--- src/rtl/simple_pkg.sv ---
// Shared definitions for the SIMPLE core: datapath width, the NOP encoding
// and the instruction-fetch state encoding.
package simple_pkg;

    localparam int              WIDTH    = 16;
    localparam logic [WIDTH-1:0] NOP_INSN = 16'h0000;

    typedef enum logic [1:0] {
        S_IDLE = 2'd0,
        S_RUN  = 2'd1,
        S_HOLD = 2'd2
    } fetch_state_e;

endpackage

--- src/rtl/fetch_skid.sv ---
// One-entry instruction + return-address holding buffer used by the fetch
// stage to park a memory response while decode is stalled.
module fetch_skid #(
    parameter int W = simple_pkg::WIDTH
) (
    input  logic         clock,
    input  logic         reset,
    input  logic         load_i,
    input  logic         unload_i,
    input  logic         clear_i,
    input  logic [W-1:0] data_i,
    input  logic [W-1:0] pc_i,
    output logic [W-1:0] data_o,
    output logic [W-1:0] pc_o
);

    logic [W-1:0] data_q;
    logic [W-1:0] pc_q;

    // Occupancy is tracked by the owning FSM; emptying the entry keeps stale
    // words from being mistaken for live ones when inspecting state.
    always_ff @(posedge clock or negedge reset) begin
        if (!reset) begin
            data_q <= '0;
            pc_q   <= '0;
        end else if (clear_i || unload_i) begin
            data_q <= '0;
            pc_q   <= '0;
        end else if (load_i) begin
            data_q <= data_i;
            pc_q   <= pc_i;
        end
    end

    assign data_o = data_q;
    assign pc_o   = pc_q;

endmodule

--- src/rtl/fetch_stage.sv ---
// Instruction-fetch stage: issues one-cycle-latency imem reads at the current
// PC, fills the IR pipeline register, absorbs decode stalls and branch flushes.
module fetch_stage #(
    parameter int               WIDTH    = simple_pkg::WIDTH,
    parameter logic [WIDTH-1:0] NOP_INSN = simple_pkg::NOP_INSN
) (
    input  logic             clock,
    input  logic             reset,
    input  logic [WIDTH-1:0] pc,
    input  logic [WIDTH-1:0] pcPlusOne,
    input  logic             branchFlag,
    input  logic             stall,
    output logic             imemReq,
    output logic [WIDTH-1:0] imemAddr,
    input  logic [WIDTH-1:0] imemRdata,
    output logic             ce,
    output logic [WIDTH-1:0] ir,
    output logic [WIDTH-1:0] irPc,
    output logic             irValid
);

    import simple_pkg::*;

    fetch_state_e     state_q, state_d;
    logic             rsp_valid_q;
    logic [WIDTH-1:0] rsp_pc_q;
    logic [WIDTH-1:0] ir_q, ir_d;
    logic [WIDTH-1:0] ir_pc_q, ir_pc_d;
    logic             ir_valid_q, ir_valid_d;

    logic             skid_load, skid_unload, skid_clear;
    logic [WIDTH-1:0] skid_data, skid_pc;

    assign imemAddr = pc;
    assign imemReq  = (state_q == S_RUN) && !stall && !branchFlag;
    assign ce       = imemReq || branchFlag;

    fetch_skid #(.W(WIDTH)) u_skid (
        .clock    (clock),
        .reset    (reset),
        .load_i   (skid_load),
        .unload_i (skid_unload),
        .clear_i  (skid_clear),
        .data_i   (imemRdata),
        .pc_i     (rsp_pc_q),
        .data_o   (skid_data),
        .pc_o     (skid_pc)
    );

    always_comb begin
        // NOTE: every signal written here gets a default first, so no path
        // through the case leaves one unassigned and infers a latch.
        state_d     = state_q;
        ir_d        = ir_q;
        ir_pc_d     = ir_pc_q;
        ir_valid_d  = ir_valid_q;
        skid_load   = 1'b0;
        skid_unload = 1'b0;
        skid_clear  = 1'b0;

        if (branchFlag) begin
            state_d    = S_RUN;
            ir_d       = NOP_INSN;
            ir_valid_d = 1'b0;
            skid_clear = 1'b1;
        end else begin
            case (state_q)
                S_IDLE: state_d = S_RUN;
                S_RUN: begin
                    if (stall) begin
                        // At most one response can be in flight when a stall hits.
                        if (rsp_valid_q) begin
                            skid_load = 1'b1;
                            state_d   = S_HOLD;
                        end
                    end else if (rsp_valid_q) begin
                        ir_d       = imemRdata;
                        ir_pc_d    = rsp_pc_q;
                        ir_valid_d = 1'b1;
                    end else begin
                        ir_valid_d = 1'b0;
                    end
                end
                S_HOLD: begin
                    if (!stall) begin
                        ir_d        = skid_data;
                        ir_pc_d     = skid_pc;
                        ir_valid_d  = 1'b1;
                        skid_unload = 1'b1;
                        state_d     = S_RUN;
                    end
                end
                default: state_d = S_IDLE;
            endcase
        end
    end

    // NOTE: state registers use non-blocking assignments so every flop samples
    // pre-edge values regardless of statement order.
    always_ff @(posedge clock or negedge reset) begin
        if (!reset) begin
            state_q     <= S_IDLE;
            rsp_valid_q <= 1'b0;
            rsp_pc_q    <= '0;
            ir_q        <= NOP_INSN;
            ir_pc_q     <= '0;
            ir_valid_q  <= 1'b0;
        end else begin
            state_q     <= state_d;
            rsp_valid_q <= imemReq;
            if (imemReq) rsp_pc_q <= pcPlusOne;
            ir_q        <= ir_d;
            ir_pc_q     <= ir_pc_d;
            ir_valid_q  <= ir_valid_d;
        end
    end

    assign ir      = ir_q;
    assign irPc    = ir_pc_q;
    assign irValid = ir_valid_q;

endmodule

--- config.mk ---
export PLATFORM = asap7
export DESIGN_NAME = fetch_stage
export DESIGN_NICKNAME = d
export VERILOG_FILES = /design/src/rtl/simple_pkg.sv /design/src/rtl/fetch_skid.sv /design/src/rtl/fetch_stage.sv
export SDC_FILE = /design/constraint.sdc
export NUM_CORES = 1
export LEC_CHECK = 0
export BUFFER_PORTS_ARGS = -buffer_cell BUFx2_ASAP7_75t_R
export CAP_MARGIN = 20
export CORE_UTILIZATION = 57
export CORNER = BC
export CTS_BUF_LIST = BUFx2_ASAP7_75t_R
export DETAILED_ROUTE_END_ITERATION = 16
export PLACE_DENSITY = 0.84
export SYNTH_ARGS = -nofsm -noshare
export SYNTH_HDL_FRONTEND = slang
export SYNTH_HIERARCHICAL = 1
export SYNTH_MINIMUM_KEEP_SIZE = 0
export SYNTH_SLANG_ARGS = --single-unit
--- constraint.sdc ---
# times in ps, capacitances in fF
create_clock -name clock -period 254 [get_ports clock]
set_clock_uncertainty 10 [all_clocks]
set_input_delay 63.5 -clock clock [delete_from_list [all_inputs] [get_ports clock]]
set_output_delay 63.5 -clock clock [all_outputs]
set_load 5 [all_outputs]
==> impl_metrics.sql <==
INSERT INTO impl_metrics (metric_group, metric, value, unit) VALUES
('placement', 'dpl.hpwl', '738', 'um'),
('sta', 'hold_ws', '15.0', 'ps'),
('routing', 'm3WireLength', '513', 'um'),
('power_and_ir_drop', 'sequentialPowerShare', '50.3', '%'),
('global_route', 'grt_max_degree', '85', ''),
('global_route', 'globalRoute.totalOverflow', '0', ''),
('routing', 'm4WireLength', '109', 'um'),
('clocking', 'post_cts_setup_buffers', '0', ''),
('logic_synthesis', 'postSynthCellCount', '427', ''),
('routing', 'post_drt_wl_per_cell', '1.67', 'um'),
('setup_path', 'timing.critical_path.buf_inv', '1', ''),
('logic_synthesis', 'synth-seq-area-share', '52.0', '%'),
('floorplan', 'die_height', '12.4', 'um'),
('routing', 'm2_length', '373', 'um'),
('floorplan', 'floorplan.core_area', '106', 'um2'),
('power_and_ir_drop', 'net-switching-power', '0.000348', 'W'),
('power_and_ir_drop', 'pwr-share-comb', '26.5', '%'),
('sta', 'final_critical_period', '242', 'ps'),
('job', 'timing.max_cap.violations', '0', ''),
('power_and_ir_drop', 'p_int', '0.000563', 'W'),
('layout', 'fraction_of_layout_instances_using_a_drive_strength_above_1', '31.9', '%'),
('logic_synthesis', 'library_cells_used_by_synthesis', '25', ''),
('logic_synthesis', 'top_reg_cell_synth', 'DFFASRHQNx1', ''),
('logic_synthesis', 'netlist.top_cell.by_area', 'DFFASRHQNx1', ''),
('setup_path', 'critical_path_required', '181', 'ps'),
('routing', 'initialDrtViolationCount', '116', ''),
('placement', 'io_buffer_count', '70', ''),
('routing', 'ant_nets', '0', ''),
('logic_synthesis', 'ys_ff_latch', '84', ''),
('floorplan', 'fp.dieW', '12.4', 'um'),
('layout', 'layout.cell_area.non_filler', '70.1', 'um2'),
('placement', 'place_congestion', '0.527', ''),
('setup_path', 'nature_of_the_critical_path_startpoint', 'flip-flop', ''),
('clocking', 'clockBufferDepth', '2', ''),
('min_path', 'path_class_of_the_lowest_slack_min_delay_path', 'in -> reg', ''),
('clocking', 'cts_tree', 'built', ''),
('clocking', 'cts.hold.buffers_added', '0', ''),
('power_and_ir_drop', 'vdd.ir_drop.worst', '0.00785', 'V'),
('setup_path', 'startpoint_to_endpoint_class_of_the_critical_path', 'reg -> out', ''),
('setup_path', 'r2r_slack', '44', 'ps'),
('clocking', 'insertion_delay', '47', 'ps'),
('setup_path', 'critPathArrivalTime', '169', 'ps'),
('floorplan', 'fp.dieArea', '153', 'um2'),
('logic_synthesis', 'synth-warning-count', '33', ''),
('setup_path', 'path_cells', 'AND2x2 -> AO21x1 -> BUFx2', ''),
('routing', 'drtPass1Iterations', '4', ''),
('clocking', 'clk_root_buffer_cell', 'BUFx2', ''),
('outcome', 'outcome', 'completed', ''),
('power_and_ir_drop', 'power.leakage', '32.0', 'nW'),
('logic_synthesis', 'postSynth.asyncResetShare', '100', '%'),
('layout', 'layout_commonest_cell', 'INVx1', ''),
('floorplan', 'ioPinCount', '103', ''),
('logic_synthesis', 'fraction_of_synthesized_cell_area_taken_by_the_top_area_cell_type', '52.0', '%'),
('sta', 'final_min_period_over_clock_period', '95.4', '%'),
('global_route', 'grt_first_pass_wirelength', '1740', 'um'),
('min_path', 'worstHoldPathCells', '2', ''),
('clocking', 'clk_pin_slew_worst_paths', '28', 'ps'),
('setup_path', 'worst-path-max-fanout', '6', ''),
('power_and_ir_drop', 'power.density', '13000', 'nW/um2'),
('routing', 'routed_wl', '1060', 'um'),
('layout', 'ant_diodes', '0', ''),
('sta', 'timing_hold_violations_final', '0', ''),
('clocking', 'cts-buffers-inserted', '9', ''),
('setup_path', 'rr_worst_depth', '6', ''),
('min_path', 'worst_hold_startpoint', 'pcPlusOne[2]', ''),
('logic_synthesis', 'post_synth.cell_area_avg', '0.143', 'um2'),
('power_and_ir_drop', 'share_clk_of_total_power', '23.2', '%'),
('routing', 'routed_via_density', '6.28', ''),
('sta', 'totalNegativeSetupSlack', '0', 'ps'),
('clocking', 'postCtsResizedCells', '0', ''),
('setup_path', 'reg2reg_launch_point', 'state_q[0]', '');
-- final cells by class --
class                      count  area, um2
clock buffer                   9      0.656
clock inverter                 4      0.248
fill                         567       35.8
inverter                     102       4.48
multi-input combinational    198       20.7
sequential                    84       31.8
tap                           76       2.22
tie                           84       3.67
timing repair buffer          80       6.21
-- worst max-delay path by stage --
stage	end	start	slack (ps)
finish	ce	state_q[1]	12
global route	ce	state_q[1]	6
CTS	ce	state_q[1]	12
detailed placement	u_skid/pc_o[10]	branchFlag	36
global placement	u_skid/pc_o[9]	branchFlag	38
floorplan	imemReq	stall	34
-- metal layers --
layer	part of all wire (%)	vias up	global-route usage, %
M7	0	-	0
M6	0	0	0
M5	6.3	0	4.43
M4	10	90	2.67
M3	48	265	16.5
M2	35	2143	20.3
M1	-	1502	-
-- cell usage after synthesis, types with 2 or more instances --
library cell	count
AND4x1	2
AOI21x1	15
AND2x2	31
INVx1	101
BUFx2	29
TIEHIx1	2
OR3x1	2
OR4x1	2
AO21x1	21
AND2x4	2
AND3x1	2
BUFx12f	2
BUFx6f	9
AO222x2	16
DFFASRHQNx1	84
NOR2x1	50
OA21x2	33
AO22x1	17
-- power by group through the flow --
stage          Combinational [W]  Sequential, W  Clock, W
6_report                0.000241       0.000458  0.000211
2_1_floorplan           0.000193       0.000463         0
3_5_place_dp            0.000242       0.000470         0
4_1_cts                 0.000243       0.000458  0.000213
5_1_grt                 0.000253       0.000462  0.000229
3_3_place_gp            0.000240       0.000469         0
-- state kept, by name (all words and copies together), names as in the netlist --
| signal | flops |
|---|---|
| ir | 16 |
| irPc | 16 |
| irValid | 1 |
| rsp_pc_q | 16 |
| rsp_valid_q | 1 |
| state_q | 2 |
| u_skid/data_o | 16 |
| u_skid/pc_o | 16 |
-- stage by stage --
step	setup slack, ps	std cells	utilization [%]	total power [W]
floorplan	34.2	509	-	0.000656
global placement	38.4	624	65.4	0.000709
detailed placement	36.4	624	65.4	0.000712
CTS	11.6	637	66.2	0.000914
global route	5.84	637	66.2	0.000945
finish	11.8	637	66.2	0.000911
-- logic make-up (layout without fill, tap and decap cells) --
group,after synthesis,in the layout,share of synthesized area (%)
buffers and inverters,143,195,13.9
AOI/OAI and AO/OA,105,105,20.3
and+or+nand+nor,93,93,13.6
DFF,84,84,52.0
other,2,84,0.143
Note: power is estimated with default switching activity, not from simulation.
